--- config.mk ---
export PLATFORM = asap7
export DESIGN_NAME = dmem_access_flat
export DESIGN_NICKNAME = d
export VERILOG_FILES = /design/src/rtl/dmem_access_if.sv /design/src/rtl/dmem_access.sv /design/src/flat_wrapper.sv
export SDC_FILE = /design/constraint.sdc
export NUM_CORES = 1
export LEC_CHECK = 0
export ABC_AREA = 1
export BUFFER_PORTS_ARGS = -buffer_cell BUFx2_ASAP7_75t_R
export CAP_MARGIN = 5
export CORE_MARGIN = 2
export CORE_UTILIZATION = 25
export CORNER = WC
export CTS_CLUSTER_DIAMETER = 20
export CTS_CLUSTER_SIZE = 24
export DETAILED_ROUTE_END_ITERATION = 6
export HOLD_SLACK_MARGIN = 6.0
export PLACE_DENSITY_LB_ADDON = 0.15
export SETUP_SLACK_MARGIN = 20.0
export SYNTH_ARGS = -nofsm -noshare
export SYNTH_HDL_FRONTEND = slang
export SYNTH_SLANG_ARGS = --single-unit
--- constraint.sdc ---
# times in ps, capacitances in fF
create_clock -name clk -period 563 [get_ports clk]
set_clock_uncertainty 5 [all_clocks]
set_input_delay 84.45 -clock clk [delete_from_list [all_inputs] [get_ports clk]]
set_output_delay 84.45 -clock clk [all_outputs]
set_load 2 [all_outputs]
--- src/rtl/dmem_access_if.sv ---
// Bus bundle for dmem_access: EX-side request, memory port and WB-side result.
// The slave modport is the dmem_access view; master is the surrounding pipeline/memory view.
interface dmem_access_if;
    localparam int unsigned XLEN = 64;
    localparam int unsigned RD_W = 5;
    localparam int unsigned SZ_W = 2;

    // EX side
    logic            in_valid;
    logic            in_ready;
    logic            is_load;
    logic            is_store;
    logic [SZ_W-1:0] xfer_size;
    logic [RD_W-1:0] rd;
    logic [XLEN-1:0] base;
    logic [XLEN-1:0] dAddr9Extended;
    logic [XLEN-1:0] store_data;

    // memory side
    logic            mem_req;
    logic            mem_we;
    logic [XLEN-1:0] mem_addr;
    logic [XLEN-1:0] mem_wdata;
    logic [SZ_W-1:0] mem_size;
    logic            mem_ack;
    logic [XLEN-1:0] mem_rdata;

    // WB side
    logic            out_valid;
    logic            out_ready;
    logic [RD_W-1:0] out_rd;
    logic [XLEN-1:0] out_data;
    logic            out_wr_en;
    logic            out_fault;

    modport slave (
        input  in_valid, is_load, is_store, xfer_size, rd, base, dAddr9Extended, store_data,
        output in_ready,
        output mem_req, mem_we, mem_addr, mem_wdata, mem_size,
        input  mem_ack, mem_rdata,
        output out_valid, out_rd, out_data, out_wr_en, out_fault,
        input  out_ready
    );

    modport master (
        output in_valid, is_load, is_store, xfer_size, rd, base, dAddr9Extended, store_data,
        input  in_ready,
        input  mem_req, mem_we, mem_addr, mem_wdata, mem_size,
        output mem_ack, mem_rdata,
        input  out_valid, out_rd, out_data, out_wr_en, out_fault,
        output out_ready
    );
endinterface

--- src/rtl/dmem_access.sv ---
// Data-memory access stage: one load/store at a time through IDLE -> REQ -> RESP.
// Optional DMEM_MISALIGN_CHECK_EN faults misaligned accesses instead of issuing them.
module dmem_access (
    input  logic         clk,
    input  logic         reset,
    dmem_access_if.slave bus
);
    localparam int unsigned XLEN = 64;
    localparam int unsigned RD_W = 5;
    localparam int unsigned SZ_W = 2;

    typedef enum logic [1:0] {
        IDLE = 2'd0,
        REQ  = 2'd1,
        RESP = 2'd2
    } state_e;

    state_e          state_q,     state_d;
    logic            in_ready_q,  in_ready_d;
    logic            mem_req_q,   mem_req_d;
    logic            mem_we_q,    mem_we_d;
    logic [XLEN-1:0] mem_addr_q,  mem_addr_d;
    logic [XLEN-1:0] mem_wdata_q, mem_wdata_d;
    logic [SZ_W-1:0] mem_size_q,  mem_size_d;
    logic            out_valid_q, out_valid_d;
    logic [RD_W-1:0] out_rd_q,    out_rd_d;
    logic [XLEN-1:0] out_data_q,  out_data_d;
    logic            out_wr_en_q, out_wr_en_d;
    logic            out_fault_q, out_fault_d;

    logic [XLEN-1:0] addr_c;
    logic [XLEN-1:0] load_ext_c;
    logic            accept_c;
    logic            is_mem_c;
    logic            misalign_c;

    // Effective address wraps modulo 2^64.
    assign addr_c   = bus.base + bus.dAddr9Extended;
    assign accept_c = bus.in_valid & in_ready_q;
    assign is_mem_c = bus.is_load | bus.is_store;

`ifdef DMEM_MISALIGN_CHECK_EN
    always_comb begin
        misalign_c = 1'b0;
        case (bus.xfer_size)
            2'd1:    misalign_c = addr_c[0];
            2'd2:    misalign_c = |addr_c[1:0];
            2'd3:    misalign_c = |addr_c[2:0];
            default: misalign_c = 1'b0;
        endcase
    end
`else
    assign misalign_c = 1'b0;
`endif

    // Zero-extend the returned read data to the transfer width latched at accept.
    always_comb begin
        load_ext_c = bus.mem_rdata;
        case (mem_size_q)
            2'd0:    load_ext_c = XLEN'(bus.mem_rdata[7:0]);
            2'd1:    load_ext_c = XLEN'(bus.mem_rdata[15:0]);
            2'd2:    load_ext_c = XLEN'(bus.mem_rdata[31:0]);
            default: load_ext_c = bus.mem_rdata;
        endcase
    end

    always_comb begin
        state_d     = state_q;
        mem_req_d   = mem_req_q;
        mem_we_d    = mem_we_q;
        mem_addr_d  = mem_addr_q;
        mem_wdata_d = mem_wdata_q;
        mem_size_d  = mem_size_q;
        out_valid_d = out_valid_q;
        out_rd_d    = out_rd_q;
        out_data_d  = out_data_q;
        out_wr_en_d = out_wr_en_q;
        out_fault_d = out_fault_q;

        case (state_q)
            IDLE: begin
                if (accept_c) begin
                    out_rd_d    = bus.rd;
                    mem_size_d  = bus.xfer_size;
                    mem_addr_d  = addr_c;
                    mem_wdata_d = bus.store_data;
                    mem_we_d    = bus.is_store;
                    if (is_mem_c && !misalign_c) begin
                        state_d     = REQ;
                        mem_req_d   = 1'b1;
                        out_fault_d = 1'b0;
                    end else begin
                        // Address-only op or faulted access: result is the address itself.
                        state_d     = RESP;
                        out_valid_d = 1'b1;
                        out_data_d  = addr_c;
                        out_wr_en_d = 1'b0;
                        out_fault_d = is_mem_c;
                    end
                end
            end
            REQ: begin
                if (bus.mem_ack) begin
                    state_d     = RESP;
                    mem_req_d   = 1'b0;
                    out_valid_d = 1'b1;
                    out_wr_en_d = ~mem_we_q;
                    out_data_d  = mem_we_q ? mem_addr_q : load_ext_c;
                end
            end
            RESP: begin
                if (bus.out_ready) begin
                    state_d     = IDLE;
                    out_valid_d = 1'b0;
                end
            end
            default: begin
                state_d     = IDLE;
                mem_req_d   = 1'b0;
                out_valid_d = 1'b0;
            end
        endcase

        in_ready_d = (state_d == IDLE);
    end

    always_ff @(posedge clk) begin
        if (!reset) begin
            state_q     <= IDLE;
            in_ready_q  <= 1'b0;
            mem_req_q   <= 1'b0;
            mem_we_q    <= 1'b0;
            mem_addr_q  <= '0;
            mem_wdata_q <= '0;
            mem_size_q  <= '0;
            out_valid_q <= 1'b0;
            out_rd_q    <= '0;
            out_data_q  <= '0;
            out_wr_en_q <= 1'b0;
            out_fault_q <= 1'b0;
        end else begin
            state_q     <= state_d;
            in_ready_q  <= in_ready_d;
            mem_req_q   <= mem_req_d;
            mem_we_q    <= mem_we_d;
            mem_addr_q  <= mem_addr_d;
            mem_wdata_q <= mem_wdata_d;
            mem_size_q  <= mem_size_d;
            out_valid_q <= out_valid_d;
            out_rd_q    <= out_rd_d;
            out_data_q  <= out_data_d;
            out_wr_en_q <= out_wr_en_d;
            out_fault_q <= out_fault_d;
        end
    end

    assign bus.in_ready  = in_ready_q;
    assign bus.mem_req   = mem_req_q;
    assign bus.mem_we    = mem_we_q;
    assign bus.mem_addr  = mem_addr_q;
    assign bus.mem_wdata = mem_wdata_q;
    assign bus.mem_size  = mem_size_q;
    assign bus.out_valid = out_valid_q;
    assign bus.out_rd    = out_rd_q;
    assign bus.out_data  = out_data_q;
    assign bus.out_wr_en = out_wr_en_q;
    assign bus.out_fault = out_fault_q;

endmodule
--- src/flat_wrapper.sv ---
// flat-port wrapper written by rule: the top's interface ports become plain ports
module dmem_access_flat 
  (clk, reset, bus_in_valid, bus_is_load, bus_is_store, bus_xfer_size, bus_rd, bus_base, bus_dAddr9Extended, bus_store_data, bus_in_ready, bus_mem_req, bus_mem_we, bus_mem_addr, bus_mem_wdata, bus_mem_size, bus_mem_ack, bus_mem_rdata, bus_out_valid, bus_out_rd, bus_out_data, bus_out_wr_en, bus_out_fault, bus_out_ready);
  dmem_access_if bus_i ();
  input  logic clk;
  input  logic reset;
  input wire logic [$bits(bus_i.in_valid)-1:0] bus_in_valid;
  input wire logic [$bits(bus_i.is_load)-1:0] bus_is_load;
  input wire logic [$bits(bus_i.is_store)-1:0] bus_is_store;
  input wire logic [$bits(bus_i.xfer_size)-1:0] bus_xfer_size;
  input wire logic [$bits(bus_i.rd)-1:0] bus_rd;
  input wire logic [$bits(bus_i.base)-1:0] bus_base;
  input wire logic [$bits(bus_i.dAddr9Extended)-1:0] bus_dAddr9Extended;
  input wire logic [$bits(bus_i.store_data)-1:0] bus_store_data;
  output wire logic [$bits(bus_i.in_ready)-1:0] bus_in_ready;
  output wire logic [$bits(bus_i.mem_req)-1:0] bus_mem_req;
  output wire logic [$bits(bus_i.mem_we)-1:0] bus_mem_we;
  output wire logic [$bits(bus_i.mem_addr)-1:0] bus_mem_addr;
  output wire logic [$bits(bus_i.mem_wdata)-1:0] bus_mem_wdata;
  output wire logic [$bits(bus_i.mem_size)-1:0] bus_mem_size;
  input wire logic [$bits(bus_i.mem_ack)-1:0] bus_mem_ack;
  input wire logic [$bits(bus_i.mem_rdata)-1:0] bus_mem_rdata;
  output wire logic [$bits(bus_i.out_valid)-1:0] bus_out_valid;
  output wire logic [$bits(bus_i.out_rd)-1:0] bus_out_rd;
  output wire logic [$bits(bus_i.out_data)-1:0] bus_out_data;
  output wire logic [$bits(bus_i.out_wr_en)-1:0] bus_out_wr_en;
  output wire logic [$bits(bus_i.out_fault)-1:0] bus_out_fault;
  input wire logic [$bits(bus_i.out_ready)-1:0] bus_out_ready;
  assign bus_i.in_valid = bus_in_valid;
  assign bus_i.is_load = bus_is_load;
  assign bus_i.is_store = bus_is_store;
  assign bus_i.xfer_size = bus_xfer_size;
  assign bus_i.rd = bus_rd;
  assign bus_i.base = bus_base;
  assign bus_i.dAddr9Extended = bus_dAddr9Extended;
  assign bus_i.store_data = bus_store_data;
  assign bus_in_ready = bus_i.in_ready;
  assign bus_mem_req = bus_i.mem_req;
  assign bus_mem_we = bus_i.mem_we;
  assign bus_mem_addr = bus_i.mem_addr;
  assign bus_mem_wdata = bus_i.mem_wdata;
  assign bus_mem_size = bus_i.mem_size;
  assign bus_i.mem_ack = bus_mem_ack;
  assign bus_i.mem_rdata = bus_mem_rdata;
  assign bus_out_valid = bus_i.out_valid;
  assign bus_out_rd = bus_i.out_rd;
  assign bus_out_data = bus_i.out_data;
  assign bus_out_wr_en = bus_i.out_wr_en;
  assign bus_out_fault = bus_i.out_fault;
  assign bus_i.out_ready = bus_out_ready;
  dmem_access u_core (.clk(clk), .reset(reset), .bus(bus_i));
endmodule
--- asap7_excerpts/config.mk ---
# Excerpt of asap7/config.mk
# A value set with ?= is a default, which the design's own settings replace.
export DONT_USE_CELLS          = *x1p*_ASAP7* *xp*_ASAP7*
export DONT_USE_CELLS          += SDF* ICG*
export MIN_ROUTING_LAYER       ?= M2
export MIN_CLK_ROUTING_LAYER   ?= M4
export MAX_ROUTING_LAYER       ?= M7
--- asap7_excerpts/tech.lef ---
# Excerpt of asap7/lef/asap7_tech_1x_201209.lef
LAYER M2
  TYPE ROUTING ;
  DIRECTION HORIZONTAL ;
  WIDTH 0.018 ;
  PITCH 0.045 0.036 ;
END M2
LAYER M3
  TYPE ROUTING ;
  DIRECTION VERTICAL ;
  PITCH 0.036 ;
  WIDTH 0.018 ;
END M3
LAYER M4
  TYPE ROUTING ;
  DIRECTION HORIZONTAL ;
  PITCH 0.048 ;
  WIDTH 0.024 ;
END M4
LAYER M5
  TYPE ROUTING ;
  DIRECTION VERTICAL ;
  PITCH 0.048 ;
  WIDTH 0.024 ;
END M5
LAYER M6
  TYPE ROUTING ;
  DIRECTION HORIZONTAL ;
  PITCH 0.064 ;
  WIDTH 0.032 ;
END M6
LAYER M7
  TYPE ROUTING ;
  DIRECTION VERTICAL ;
  PITCH 0.064 ;
  WIDTH 0.032 ;
  TYPE ROUTING ;
  DIRECTION VERTICAL ;
END M7
# Excerpt of asap7/lef/asap7sc7p5t_28_R_1x_220121a.lef
SITE asap7sc7p5t
  CLASS CORE ;
  SIZE 0.054 BY 0.270 ;
END asap7sc7p5t
--- asap7_excerpts/setRC.tcl ---
# Excerpt of asap7/setRC.tcl
# Resistance in kohm and capacitance in fF, per um of wire. Final timing uses extracted values instead.
set_layer_rc -layer M2 -resistance 4.62311E-02 -capacitance 1.84542E-01
set_layer_rc -layer M3 -resistance 3.63251E-02 -capacitance 1.53955E-01
set_layer_rc -layer M4 -resistance 2.03083E-02 -capacitance 1.89434E-01
set_layer_rc -layer M5 -resistance 1.93005E-02 -capacitance 1.71593E-01
set_layer_rc -layer M6 -resistance 1.18619E-02 -capacitance 1.76146E-01
set_layer_rc -layer M7 -resistance 1.25311E-02 -capacitance 1.47030E-01
set_wire_rc -signal -resistance 3.23151E-02 -capacitance 1.73323E-01
set_wire_rc -clock -resistance 5.13971E-02 -capacitance 1.44549E-01
--- asap7_excerpts/cells.lib ---
/* Excerpt of the cell library that the flow read, with its values unchanged. Cells: for some kinds
   of gate, the type with the most total area after synthesis of the first run. Some cells of the
   worst setup path after layout of the first run are included. Some of that path's arcs have their
   delay table, in full. The other tables are samples, cut to their first index points. Units and
   nominal conditions, the same in each file, are given once. Other cells, attributes and tables are
   omitted. */
/* asap7/lib/NLDM/asap7sc7p5t_AO_RVT_SS_nldm_211120.lib.gz */
library (asap7sc7p5t_AO_RVT_SS_nldm_211120) {
  delay_model : table_lookup;
  capacitive_load_unit (1,ff);
  leakage_power_unit : "1pW";
  time_unit : "1ps";
  voltage_unit : "1V";
  nom_temperature : 100;
  nom_voltage : 0.63;
  operating_conditions (PVT_0P63V_100C) {
    process : 1;
    temperature : 100;
    voltage : 0.63;
  }
  cell (AOI21x1_ASAP7_75t_R) {
    area : 0.11664;
    leakage_power () {
      value : 1808.77;
    }
    pin (Y) {
      direction : output;
      function : "(!A1 * !B) + (!A2 * !B)";
    }
    pin (A1) {
      direction : input;
      capacitance : 1.02945;
    }
    pin (A2) {
      direction : input;
      capacitance : 0.885352;
    }
    pin (B) {
      direction : input;
      capacitance : 1.06635;
    }
  }
}
/* asap7/lib/NLDM/asap7sc7p5t_INVBUF_RVT_SS_nldm_220122.lib.gz */
library (asap7sc7p5t_INVBUF_RVT_SS_nldm_211120) {
  lu_table_template (delay_template_7x7_x1) {
    variable_1 : input_net_transition;
    variable_2 : total_output_net_capacitance;
  }
  cell (INVx1_ASAP7_75t_R) {
    area : 0.04374;
    pin (Y) {
      direction : output;
      function : "!A";
      timing () {
        related_pin : "A";
        timing_sense : negative_unate;
        timing_type : combinational;
        cell_fall (delay_template_7x7_x1) {
          index_1 ("5, 10, 20, 40, 80, 160, 320");
          index_2 ("0.72, 1.44, 2.88, 5.76, 11.52, 23.04, 46.08");
          values ( \
            "8.10077, 11.6397, 18.61, 32.5206, 60.4052, 116.053, 227.272", \
            "10.0385, 13.475, 20.5114, 34.4091, 62.2385, 117.783, 229.035", \
            "13.3213, 17.2632, 24.2587, 38.2193, 66.037, 121.527, 232.688", \
            "17.9629, 23.5335, 31.9242, 45.8725, 73.6283, 129.002, 240.03", \
            "24.2246, 32.2549, 44.0278, 61.344, 89.3587, 144.255, 254.776", \
            "32.7812, 43.8698, 60.0924, 84.6722, 119.795, 176.055, 286.655", \
            "43.8774, 59.4999, 82.2933, 116.631, 166.354, 236.966, 349.355" \
          );
        }
      }
    }
    pin (A) {
      direction : input;
      capacitance : 0.578766;
    }
  }
}
/* asap7/lib/NLDM/asap7sc7p5t_OA_RVT_SS_nldm_211120.lib.gz */
library (asap7sc7p5t_OA_RVT_SS_nldm_211120) {
  cell (OA21x2_ASAP7_75t_R) {
    area : 0.10206;
    leakage_power () {
      value : 2495.68;
    }
    pin (Y) {
      direction : output;
      function : "(A1 * B) + (A2 * B)";
    }
    pin (A1) {
      direction : input;
      capacitance : 0.513005;
    }
    pin (A2) {
      direction : input;
      capacitance : 0.542924;
    }
    pin (B) {
      direction : input;
      capacitance : 0.531608;
    }
  }
}
/* asap7/lib/NLDM/asap7sc7p5t_SEQ_RVT_SS_nldm_220123.lib */
library (asap7sc7p5t_SEQ_RVT_SS_nldm_220123) {
  lu_table_template (delay_template_7x7) {
    variable_1 : input_net_transition;
    variable_2 : total_output_net_capacitance;
  }
  power_lut_template (passive_power_template_7x1) {
    variable_1 : input_transition_time;
  }
  cell (DFFHQNx1_ASAP7_75t_R) {
    area : 0.2916;
    leakage_power () {
      value : 3148.24;
    }
    pin (QN) {
      direction : output;
      function : "IQN";
      timing () {
        related_pin : "CLK";
        timing_sense : non_unate;
        timing_type : rising_edge;
        cell_rise (delay_template_7x7) {
          index_1 ("5, 10, 20, 40, 80, 160, 320");
          index_2 ("0.72, 1.44, 2.88, 5.76, 11.52, 23.04, 46.08");
          values ( \
            "68.8935, 76.5347, 89.0468, 110.158, 148.157, 222.098, 369.315", \
            "70.7005, 78.3365, 90.8545, 111.962, 149.964, 223.905, 371.122", \
            "74.3807, 82.0118, 94.5251, 115.641, 153.635, 227.579, 374.803", \
            "81.1795, 88.81, 101.323, 122.435, 160.434, 234.392, 381.591", \
            "91.51, 99.1698, 111.686, 132.8, 170.79, 244.732, 391.961", \
            "106.218, 113.873, 126.389, 147.51, 185.513, 259.439, 406.666", \
            "126.752, 134.408, 146.944, 168.06, 206.058, 280.033, 427.459" \
          );
        }
      }
    }
    pin (CLK) {
      direction : input;
      capacitance : 0.446638;
      internal_power () {
        when : "(!D * !QN)";
        fall_power (passive_power_template_7x1) {
          index_1 ("5, 10");
          values ( \
            "0.451302, 0.449199" \
          );
        }
      }
    }
    pin (D) {
      direction : input;
      capacitance : 0.524726;
    }
    ff (IQN,IQNN) {
      clocked_on : "CLK";
      next_state : "!D";
    }
  }
}
/* asap7/lib/NLDM/asap7sc7p5t_SIMPLE_RVT_SS_nldm_211120.lib.gz */
library (asap7sc7p5t_SIMPLE_RVT_SS_nldm_211120) {
  lu_table_template (delay_template_7x7_x1) {
    variable_1 : input_net_transition;
    variable_2 : total_output_net_capacitance;
  }
  cell (AND3x1_ASAP7_75t_R) {
    area : 0.08748;
    pin (Y) {
      direction : output;
      function : "(A * B * C)";
      timing () {
        related_pin : "A";
        timing_sense : positive_unate;
        timing_type : combinational;
        cell_fall (delay_template_7x7_x1) {
          index_1 ("5, 10, 20, 40, 80, 160, 320");
          index_2 ("0.72, 1.44, 2.88, 5.76, 11.52, 23.04, 46.08");
          values ( \
            "20.3433, 24.3182, 31.5829, 45.6314, 73.5266, 129.198, 240.483", \
            "22.1466, 26.0418, 33.3103, 47.3759, 75.2738, 130.938, 242.223", \
            "25.5733, 29.5653, 36.8528, 50.918, 78.8124, 134.488, 245.773", \
            "31.5268, 35.6471, 42.928, 56.9762, 84.9954, 140.314, 251.56", \
            "39.0155, 43.3676, 50.9563, 65.2074, 92.8051, 148.729, 260.008", \
            "48.3919, 53.1003, 61.0556, 75.4453, 103.541, 159.415, 270.581", \
            "59.8164, 65.1734, 73.7563, 88.4899, 116.659, 172.32, 283.826" \
          );
        }
      }
    }
    pin (A) {
      direction : input;
      capacitance : 0.548668;
    }
    pin (B) {
      direction : input;
      capacitance : 0.511133;
    }
    pin (C) {
      direction : input;
      capacitance : 0.510343;
    }
  }
  cell (NAND2x1_ASAP7_75t_R) {
    area : 0.08748;
    leakage_power () {
      value : 1019.9;
    }
    pin (Y) {
      direction : output;
      function : "(!A) + (!B)";
    }
    pin (A) {
      direction : input;
      capacitance : 0.924899;
    }
    pin (B) {
      direction : input;
      capacitance : 0.924444;
    }
  }
  cell (NOR2x1_ASAP7_75t_R) {
    area : 0.08748;
    leakage_power () {
      value : 1352.53;
    }
    pin (Y) {
      direction : output;
      function : "(!A * !B)";
    }
    pin (A) {
      direction : input;
      capacitance : 0.940205;
    }
    pin (B) {
      direction : input;
      capacitance : 0.955654;
    }
  }
}
-- Word level (Yosys, flattened, before mapping)
Cells that the tools add are included.
- flip-flop bits (word level): 206
- input bits: 270
- add/sub/neg operators: 1
- equality and inequality tests: 9
- muxes and demuxes: 24
- bitwise operators: 4
- reductions and logical operators: 8
- operator list (operator ; number):
    $mux 64 ; 4
    $pmux 64 s3 ; 1
    $pmux 64 s2 ; 1
    $add 64x64->64 ; 1
    $reduce_and 4->1 ; 3
    $mux 1 ; 10
    $mux 2 ; 4
    $logic_not 2->1 ; 3
    $ne 2x2->1 const B ; 3
    $pmux 1 s3 ; 2
    $pmux 2 s3 ; 1
    $eq 2x1->1 const B ; 2
    $eq 2x2->1 const B ; 2
    $ne 2x1->1 const B ; 2
    $not 1->1 ; 2
    $pmux 1 s2 ; 1
    $reduce_and 2->1 ; 1
    $reduce_bool 2->1 ; 1
    $and 1x1->1 ; 1
    $or 1x1->1 ; 1

-- Longest topological paths before layout
Gate-level depths: netlist of the first run.
- word-level depth: 5
- depth in mapped cells: 15
- gate-level depth less buffers: 15

-- Worst setup path after synthesis of the first run
Ideal clock, no wire load.
- kind: input to register
- start: input port bus_dAddr9Extended[0]
- end: register u_core.out_data_q[36] (netlist: u_core.bus.out_data[36])
- setup time: 29.9 ps
- arrival: 483.7 ps
- data required time: 528.1 ps
- path slack: 44.4 ps
- stages: 12
- cells stage by stage: NAND2x1 -> INVx1 -> FAx1 -> AOI21x1 -> AOI21x1 -> NOR2x1 -> OAI21x1 -> OAI21x1 -> AO21x1 -> XOR2x2 -> OAI21x1 -> AOI21x1
- cells in the longest elaborated chain, start to end: 4
- RTL lines (what ; line ; source):
    start: declaration ; flat_wrapper.sv:13 ; input wire logic [$bits(bus_i.dAddr9Extended)-1:0] bus_dAddr9Extended;
    $add 64x64->64 ; dmem_access.sv:38 ; assign addr_c = bus.base + bus.dAddr9Extended;
    $mux 64 ; dmem_access.sv:88 ; if (is_mem_c && !misalign_c) begin
    $mux 64 ; dmem_access.sv:82 ; if (accept_c) begin
    $pmux 64 s2 ; dmem_access.sv:80 ; case (state_q)
    end signal: assignment ; dmem_access.sv:151 ; out_data_q <= out_data_d;
    end: declaration ; dmem_access.sv:27 ; logic [XLEN-1:0] out_data_q, out_data_d;
No other way between the ends. The select of a mux whose other input is x is not followed.
A chain may end at the register's enable or synchronous reset.

-- Worst setup path after layout of the first run
- start: register u_core.state_q[0]
- end: register u_core.out_data_q[29] (netlist: u_core.bus.out_data[29])
- cells in the longest elaborated chain, start to end: 3
- elaborated cells on any way between the ends: 8
- classes of those cells: eq/ne (4); mux (1); reduce/logical (3)
- RTL lines (what ; line ; source):
    start: declaration ; dmem_access.sv:18 ; state_e state_q, state_d;
    start signal: assignment ; dmem_access.sv:142 ; state_q <= state_d;
    $eq 2x1->1 or $logic_not 2->1 (tied branches) ; dmem_access.sv:80 ;
    $ne 2x2->1 (no line), or another cell as far along ; - ;
    $reduce_and 4->1 (no line) ; - ;
Several ways; a longest one is shown, not always the timed one.

-- Use of the excerpt's cells after synthesis of the first run
- instances and area (library cell ; number ; area (um^2)):
    DFFHQNx1 ; 206 ; 60.070
    OA21x2 ; 307 ; 31.332
    AOI21x1 ; 234 ; 27.294
    NAND2x1 ; 244 ; 21.345
    NOR2x1 ; 207 ; 18.108
    INVx1 ; 397 ; 17.365
    AND3x1 ; 9 ; 0.787
    types not in the excerpt (30) ; 657 ; 76.166
    total ; 2261 ; 252.467

-- Cell delays on the worst setup path of the routed design of the first run
Loads are pin plus wire capacitance. Wire resistance can move a delay away from a plain table lookup.
- kind: register to register
- clock arrival at the launching flip-flop: 115.7 ps
- arc by arc (library cell ; pins ; edge in and out ; wire delay to the input (ps) ; input transition (ps) ; fanout ; output load (fF) ; arc delay (ps)):
    DFFHQNx1 ; CLK to QN ; rise to rise ; 0.0 ; 26.8 ; 3 ; 1.72 ; 86.7
    INVx1 ; A to Y ; rise to fall ; 0.1 ; 42.9 ; 5 ; 3.98 ; 37.9
    AND3x1 ; A to Y ; fall to fall ; 0.1 ; 49.1 ; 2 ; 1.41 ; 37.2
    AO21x1 ; B to Y ; fall to fall ; 0.1 ; 20.0 ; 2 ; 1.11 ; 37.4
    OR2x2 ; B to Y ; fall to fall ; 0.1 ; 19.0 ; 2 ; 1.61 ; 39.1
    NOR2x1 ; B to Y ; fall to rise ; 0.1 ; 18.4 ; 2 ; 3.56 ; 34.2
    BUFx6f ; A to Y ; rise to rise ; 0.4 ; 60.2 ; 8 ; 8.64 ; 44.2
    BUFx6f ; A to Y ; rise to rise ; 1.1 ; 28.8 ; 34 ; 29.05 ; 54.0
    OA21x2 ; B to Y ; rise to rise ; 4.8 ; 83.5 ; 1 ; 0.73 ; 46.0
    OA21x2 ; B to Y ; rise to rise ; 0.1 ; 16.0 ; 1 ; 0.61 ; 30.9
    OA21x2 ; A1 to Y ; rise to rise ; 0.0 ; 16.3 ; 1 ; 0.62 ; 30.6
- arrival: 601.0 ps
- data required time: 649.0 ps
- path slack: 48.0 ps

==> results.toml, run 1 <==
[floorplan]
effective_utilization_at_floorplan_pct = 25.21
pin_count = 475
floorplan.die.width_um = 35.78
dieHeight_um = 35.78
core.rowCount = 117
fp.dieArea_sq_mm = 0.001280
design.core.area_sq_mm = 0.001001

[setup_path]
timing.critical_path.cells = "INVx1 -> AND3x1 -> AO21x1 -> OR2x2 -> NOR2x1 -> BUFx6f -> BUFx6f -> OA21x2 -> OA21x2 -> OA21x2"
rr_startpoint = "u_core.state_q[0]"
r2r_cells = 10
timing.critical_path.slowest_stage_cell = "DFFHQNx1_ASAP7_75t_R"
worst_ep_arrival_time_ps = 601
cp_num_buf_inv = 3
regToRegEndpoint = "u_core.bus.out_data[29]"
timing.setup.critical_path_class = "register to register"
crit_top_cell = "OA21x2_ASAP7_75t_R"
slowest_delay_ps = 87
setup.reg_to_reg.worst_slack_ps = 48
startpoint_type = "register"
end_kind = "register"
highest_fanout_seen_on_the_critical_path = 34
critPathTopFamily = "compound AO/OA/AOI/OAI gates"
critical_path_required_ps = 649

[power]
net-switching-power_uw = 423.4
max-vdd-ir-drop_mv = 2.431
p_per_area_mw_per_mm2 = 3701
sequentialPowerShare_pct = 35.0
total_power_mw = 1.141
combinationalPowerShare_pct = 44.5
sw_frac_of_total_pct = 37.11
cellInternalPower_uw = 713.9
pwr-share-clk_pct = 20.5
p_leak_nw = 3752

[yosys]
synth_seq_area_share_pct = 23.79
syn_nets = 2532
synth.cell_area_sq_um = 252.5
ys_seq_elements = 206
mean_cell_area_of_the_mapped_netlist_sq_um = 0.1117
synthesis.yosys.warnings = 1
netlist_instances = 2261
synth_cell_types = 37

[global_route]
grt_first_pass_wirelength_um = 13270
grt_pass1_vias = 19710
grt_ovf = 0
track_usage_pct = 8.551
grt_max_degree = 82

[finish]
nFillCells = 4953
antenna-diode-count = 0
nets = 3121
final_core_util_pct = 30.79
syn2layout_area_growth_pct = 22.13
final_area_sq_um = 308.3
post_route_cells_drive_above_1_share_pct = 42.74

[timing]
worst_hold_slack_ps = 20.05
setup_repair_after_global_routing_missed_its_margin = "false"
final-setup-viol-count = 0
timing_worst_slew_pin_value_ps = 231.8
finalMaxSlewViolations = 0
time_the_final_worst_path_needs_with_i_o_delays_and_setup_ps = 515.0
worst_slack_ps = 47.96
hold_viol = 0
relSlewSlack_pct = 27.57
max_freq_ghz = 1.942
fin_crit_sh_pct = 91.48

[cts]
cts_tree = "built"
insertion_delay_of_the_later_clocked_pin_in_the_worst_skew_pair_ps = 117
postCtsResizedCells = 0
cts_buffers = 12
clock_tree.buffer_depth = 3
numClockSinks = 206
clockRootBuffer = "BUFx8_ASAP7_75t_R"
clk_pin_slew_ps = 27
clock_tree.htree_level_count = 1

[placement]
place.detailed.hpwl_um = 7977
buffer_ports.inserted = 473
placed_area_sq_um = 299.0
pre_cts_ws_ps = -31.16
gp_congestion = 0.6127

[flow_run]
cap_violations = 0

[drt]
detailedRoute.firstPassIterationCount = 4
ant_nets = 0
drc = 0
route.vias.total = 21570
totalWireLength_um = 9512
drt-vias-per-instance = 6.864
route.detailed.wl_per_inst_um = 3.026
drt_iter0_drc = 194

[hold_path]
hold_path_end = "u_core.bus.out_data[2]"
worstHoldPathCells = 4
min-delay-path-class = "input port to register"
hold_path.startpoint = "bus_mem_rdata[2]"

[outcome]
status = "complete, no violations"
-- synth_stat cells --
master	n	share of area, %
OR3x1_ASAP7_75t_R	6	0.21
AO32x1_ASAP7_75t_R	32	1.5
BUFx4_ASAP7_75t_R	2	0.081
BUFx5_ASAP7_75t_R	1	0.046
OAI22x1_ASAP7_75t_R	1	0.058
OA211x2_ASAP7_75t_R	6	0.28
AO22x1_ASAP7_75t_R	10	0.52
XNOR2x1_ASAP7_75t_R	3	0.21
NOR2x2_ASAP7_75t_R	9	0.52
OA21x2_ASAP7_75t_R	307	12
OAI21x1_ASAP7_75t_R	163	7.5
INVx2_ASAP7_75t_R	16	0.37
FAx1_ASAP7_75t_R	1	0.081
AO21x1_ASAP7_75t_R	87	3.0
AND3x1_ASAP7_75t_R	9	0.31
NOR3x1_ASAP7_75t_R	3	0.19
NAND2x1_ASAP7_75t_R	244	8.5
XOR2x2_ASAP7_75t_R	75	4.8
INVx1_ASAP7_75t_R	397	6.9
NAND2x2_ASAP7_75t_R	19	1.1
OR2x2_ASAP7_75t_R	6	0.21
AOI221x1_ASAP7_75t_R	4	0.32
MAJx2_ASAP7_75t_R	1	0.052
AOI22x1_ASAP7_75t_R	7	0.40
BUFx2_ASAP7_75t_R	87	2.5
NOR2x1_ASAP7_75t_R	207	7.2
AND2x4_ASAP7_75t_R	2	0.12
XNOR2x2_ASAP7_75t_R	50	3.2
AOI21x1_ASAP7_75t_R	234	11
TIELOx1_ASAP7_75t_R	1	0.017
XOR2x1_ASAP7_75t_R	4	0.28
AOI211x1_ASAP7_75t_R	2	0.14
DFFHQNx1_ASAP7_75t_R	206	24
BUFx3_ASAP7_75t_R	5	0.17
AO221x1_ASAP7_75t_R	1	0.058
NAND3x1_ASAP7_75t_R	15	0.95
AND2x2_ASAP7_75t_R	38	1.3
-- through the flow --
step	setup TNS [ps]	instances
floorplan	0	2261
global placement	-222.7	3056
detailed placement	-550.0	3056
CTS	0	3142
global route	0	3143
finish	0	3143
-- worst max-delay path by stage --
| stage | end | cells past startpoint | slack [ps] | start |
|---|---|---|---|---|
| final | u_core.bus.out_data[29] | 10 | 48 | u_core.state_q[0] |
| after global routing | u_core.bus.out_data[29] | 10 | 25 | u_core.state_q[0] |
| after detailed placement | u_core.bus.out_data[28] | 13 | -31 | bus_dAddr9Extended[0] |
| after global placement | u_core.bus.out_data[28] | 13 | -19 | bus_dAddr9Extended[0] |
| after floorplan | u_core.bus.out_data[36] | 12 | 44 | bus_dAddr9Extended[0] |
| after CTS | u_core.bus.out_data[29] | 10 | 45 | u_core.state_q[0] |
-- flip-flops by register name, indices dropped and copies added (netlist names) --
signal                cells
u_core.bus.mem_addr      64
u_core.bus.mem_wdata     64
u_core.bus.out_data      64
u_core.bus.out_rd         5
u_core.bus.mem_size       2
u_core.state_q            2
u_core.bus.in_ready       1
u_core.bus.mem_req        1
u_core.bus.mem_we         1
u_core.bus.out_valid      1
u_core.bus.out_wr_en      1
-- cell families after synthesis --
group                      share of synthesized area, %
DFF                                               23.79
buffers and inverters                             10.06
AOI/OAI and AO/OA                                 37.02
and+or+nand+nor                                   20.55
adders and majority gates                        0.1328
xor gates and xnor gates                          8.426
other                                           0.01733
-- power by group through the flow --
stage | clock network, mW | registers [mW] | logic [mW]
after global routing | 0.246 | 0.401 | 0.537
after global placement | 0 | 0.412 | 0.504
after detailed placement | 0 | 0.412 | 0.505
after CTS | 0.237 | 0.400 | 0.514
after floorplan | 0 | 0.410 | 0.353
final | 0.234 | 0.400 | 0.508
-- layout make-up --
class | instances | area, sq um | share of cell area [%]
Clock buffer | 13 | 3.732 | 1.211
Clock inverter | 1 | 0.3208 | 0.1040
Inverter | 413 | 18.49 | 5.996
Multi-Input combinational cell | 1546 | 167.0 | 54.15
Sequential cell | 206 | 60.07 | 19.48
Tap cell | 293 | 8.544 | 2.771
Tie cell | 1 | 0.04374 | 0.01419
Timing Repair Buffer | 670 | 50.18 | 16.28
-- timing repair --
item	CTS	global route
hold endpoints to repair	72	1
setup buffers	0	0
hold buffers	72	1
-- placed cells by master, fill, tap and decap left out, types with 6 or more instances in the layout --
cell type	count
INVx2_ASAP7_75t_R	16
BUFx16f_ASAP7_75t_R	10
OR3x1_ASAP7_75t_R	6
BUFx3_ASAP7_75t_R	10
BUFx5_ASAP7_75t_R	9
XOR2x2_ASAP7_75t_R	75
AO21x1_ASAP7_75t_R	87
OA21x2_ASAP7_75t_R	307
BUFx6f_ASAP7_75t_R	11
INVx1_ASAP7_75t_R	392
BUFx2_ASAP7_75t_R	640
AO22x1_ASAP7_75t_R	10
NAND2x1_ASAP7_75t_R	244
OA211x2_ASAP7_75t_R	6
NAND3x1_ASAP7_75t_R	15
OR2x2_ASAP7_75t_R	6
AOI21x1_ASAP7_75t_R	234
OAI21x1_ASAP7_75t_R	163
DFFHQNx1_ASAP7_75t_R	206
NAND2x2_ASAP7_75t_R	19
AND3x1_ASAP7_75t_R	9
AOI22x1_ASAP7_75t_R	7
XNOR2x2_ASAP7_75t_R	50
AO32x1_ASAP7_75t_R	32
NOR2x2_ASAP7_75t_R	9
NOR2x1_ASAP7_75t_R	207
AND2x2_ASAP7_75t_R	38
-- worst reg2reg max path, stage by stage, from the launching register on --
cell	delay (ps)
DFFHQNx1_ASAP7_75t_R	87
INVx1_ASAP7_75t_R	38
AND3x1_ASAP7_75t_R	37
AO21x1_ASAP7_75t_R	38
OR2x2_ASAP7_75t_R	39
NOR2x1_ASAP7_75t_R	34
BUFx6f_ASAP7_75t_R	45
BUFx6f_ASAP7_75t_R	55
OA21x2_ASAP7_75t_R	51
OA21x2_ASAP7_75t_R	31
OA21x2_ASAP7_75t_R	31
-- metal layers --
| layer | wire (um) | share of wire [%] | GRT usage, % | vias to the layer above |
|---|---|---|---|---|
| M2 | 4051 | 43 | 20.53 | 11740 |
| M6 | 0 | 0 | 0 | 0 |
| M1 | - | - | - | 8425 |
| M3 | 3937 | 41 | 15.37 | 1143 |
| M5 | 463 | 4.9 | 2.252 | 4 |
| M4 | 1060 | 11 | 3.841 | 257 |
| M7 | 0 | 0 | 0 | - |
No activity file was read; power rests on OpenSTA's default activity.
==> inputs of run 2 (changes only) <==
--- a/config.mk
+++ b/config.mk
@@ -5,7 +5,7 @@
 export SDC_FILE = /design/constraint.sdc
 export NUM_CORES = 1
 export LEC_CHECK = 0
-export ABC_AREA = 1
+export ABC_AREA = 0
 export BUFFER_PORTS_ARGS = -buffer_cell BUFx2_ASAP7_75t_R
 export CAP_MARGIN = 5
 export CORE_MARGIN = 2
==> results.toml, run 2 <==
[outcome]
status = "complete, no violations"

[yosys]
mean_cell_area_of_the_mapped_netlist_sq_um = 0.1178
synth_top_flop_cell = "DFFHQNx1_ASAP7_75t_R"
synth_largest_area_cell = "DFFHQNx1_ASAP7_75t_R"
netlist_instances = 1873
synth_cell_types = 37
synth_async_sr_flop_share_pct = 0
synth_most_common_cell = "BUFx2_ASAP7_75t_R"
synth.cells.most_frequent = "BUFx2_ASAP7_75t_R (230), INVx1_ASAP7_75t_R (217), DFFHQNx1_ASAP7_75t_R (206)"
netlist.area_leader.share_pct = 27.24
ys_seq_elements = 206
syn_nets = 2144
synthesis.yosys.warnings = 1
synth_seq_area_share_pct = 27.24
synth_area_leaders = "DFFHQNx1_ASAP7_75t_R (27%), OA211x2_ASAP7_75t_R (10%), BUFx2_ASAP7_75t_R (7.6%)"
synth.cell_area_sq_um = 220.6

[hold_path]
worstHoldPathCells = 2
min-delay-path-class = "input port to register"
hold_path.startpoint = "reset"
hold_path_end = "u_core.bus.in_ready"

[finish]
final_cells = 2674
syn2layout_area_growth_pct = 23.73
post_route_cells_drive_above_1_share_pct = 61.27
layout.cells.most_common_list = "BUFx2_ASAP7_75t_R (688), INVx1_ASAP7_75t_R (215), DFFHQNx1_ASAP7_75t_R (206)"
layout_commonest_cell = "BUFx2_ASAP7_75t_R"
antenna-diode-count = 0
nets = 2669
final_area_sq_um = 272.9

[flow_run]
cap_violations = 0

[power]
p_leak_nw = 3514
total_power_mw = 1.093
p_per_area_mw_per_mm2 = 4004
max-vdd-ir-drop_mv = 1.690

[drt]
detailedRoute.firstPassIterationCount = 4
route.vias.total = 19380
drc = 0
ant_nets = 0
route.detailed.wl_per_inst_um = 3.095
drt-vias-per-instance = 7.248
drt_iter0_drc = 425
totalWireLength_um = 8277

[cts]
clk_pin_slew_ps = 27
clock_tree.htree_level_count = 1
clockRootBuffer = "BUFx8_ASAP7_75t_R"
cts_tree = "built"
cts_buffers = 13
clock_tree.buffer_depth = 3
insertion_delay_of_the_later_clocked_pin_in_the_worst_skew_pair_ps = 122
numClockSinks = 206
cts_hold_buf = 0

[floorplan]
floorplan.die.width_um = 33.70
design.core.area_sq_um = 872.5
fp.dieArea_sq_mm = 0.001136
dieHeight_um = 33.70
pin_count = 475
core.rowCount = 109
effective_utilization_at_floorplan_pct = 25.28

[timing]
tns_ps = 0
final-setup-viol-count = 0
timing_worst_slew_pin_value_ps = 256.3
fin_crit_sh_pct = 95.96
max_freq_ghz = 1.851
hold_viol = 0
finalMaxSlewViolations = 0
setup_repair_after_global_routing_missed_its_margin = "true"
relSlewSlack_pct = 19.90
time_the_final_worst_path_needs_with_i_o_delays_and_setup_ps = 540.2
worst_hold_slack_ps = 22.48

[setup_path]
timing.setup.critical_path_class = "input port to register"
r2r_cells = 6
highest_fanout_seen_on_the_critical_path = 3
worst_ep_arrival_time_ps = 646
setup.reg_to_reg.worst_slack_ps = 75
rr_startpoint = "u_core.state_q[0]"
critical_path_required_ps = 669
end_kind = "register"
regToRegEndpoint = "u_core.bus.out_data[7]"
startpoint_type = "input port"

[global_route]
track_usage_pct = 8.301
grt_ovf = 0
grt_first_pass_wirelength_um = 11490
grt_max_degree = 100
grt_pass1_vias = 17290

[placement]
placed_area_sq_um = 267.2
place.detailed.instances = 2649
place.detailed.hpwl_um = 6787
gp_congestion = 0.5765
buffer_ports.inserted = 473
## run 2: cell count changes in the layout (fill, tap and decap cells not counted), sizes merged, moves of 86 or more
cell   delta
OA21    -250
AOI21   -214
NOR2    -205
INV     -195
OA211   +187
NAND2   -174
OAI21   -156
AND2    +120
OR2      +93
AO221    +86
## run 2: cell type report
| class | instances | area [sq um] |
|---|---|---|
| Tap cell | 273 | 7.961 |
| Tie cell | 1 | 0.04374 |
| Timing Repair Buffer | 744 | 56.35 |
| Fill cell | 4320 | 599.6 |
| Clock buffer | 15 | 4.010 |
| Multi-Input combinational cell | 1215 | 134.0 |
| Inverter | 217 | 9.564 |
| Sequential cell | 206 | 60.07 |
| Clock inverter | 3 | 0.9040 |
## run 2: worst max-delay path, cell delays in order
cell	delay [ps]
BUFx12f_ASAP7_75t_R	20
AND2x4_ASAP7_75t_R	29
FAx1_ASAP7_75t_R	39
INVx1_ASAP7_75t_R	22
MAJx2_ASAP7_75t_R	44
OA211x2_ASAP7_75t_R	58
OA211x2_ASAP7_75t_R	60
OR4x1_ASAP7_75t_R	72
AO31x2_ASAP7_75t_R	38
AO221x1_ASAP7_75t_R	46
XOR2x2_ASAP7_75t_R	43
OA211x2_ASAP7_75t_R	48
AO21x2_ASAP7_75t_R	40
## run 2: power by group
part           internal (mW)  leakage [nW]  switching (mW)
clock network          0.122          97.1           0.132
registers              0.389           550          0.0105
logic                  0.224          2870           0.212
## run 2: worst max-delay path by stage
stage / start / endpoint / slack (ps) / cells past startpoint
2_1_floorplan: bus_dAddr9Extended[0] / u_core.bus.out_data[58] / -51 / 12
3_3_place_gp: bus_dAddr9Extended[0] / u_core.bus.out_data[58] / -119 / 13
3_5_place_dp: bus_dAddr9Extended[0] / u_core.bus.out_data[58] / -113 / 13
4_1_cts: bus_dAddr9Extended[0] / u_core.bus.out_data[58] / 20 / 13
5_1_grt: bus_dAddr9Extended[0] / u_core.bus.out_data[58] / 17 / 13
6_report: bus_dAddr9Extended[0] / u_core.bus.out_data[58] / 23 / 13
## run 2: per-layer routing
| layer | global-route usage, % | wire (um) |
|---|---|---|
| M2 | 17.64 | 3190 |
| M3 | 15.89 | 3673 |
| M4 | 4.712 | 993 |
| M5 | 2.432 | 419 |
| M6 | 0 | 0 |
| M7 | 0 | 0 |
## run 2: logic make-up (layout without fill, tap and decap cells)
logic type | count (synthesis) | count (layout) | synth area share [%]
XOR/XNOR | 124 | 124 | 9.030
buffers and inverters | 451 | 979 | 12.09
adder cells (fa/ha/maj) | 64 | 64 | 3.841
flip-flops | 206 | 206 | 27.24
other | 1 | 1 | 0.01983
AO/OA/AOI/OAI | 570 | 570 | 29.34
AND/OR/NAND/NOR | 457 | 457 | 18.44
## run 2: metrics by stage
step / util, % / setup slack, ps
detailed placement: 30.62 / -113.4
global route: 31.28 / 17.33
floorplan: - / -50.90
finish: 31.28 / 22.75
global placement: 30.62 / -118.7
CTS: 31.26 / 19.72
## run 2: what timing repair did
item	CTS	global route
gates resized for setup	6	3
cloned	0	0
setup buffers	7	0
pin swaps	9	9
endpoints found under the setup margin	2	2
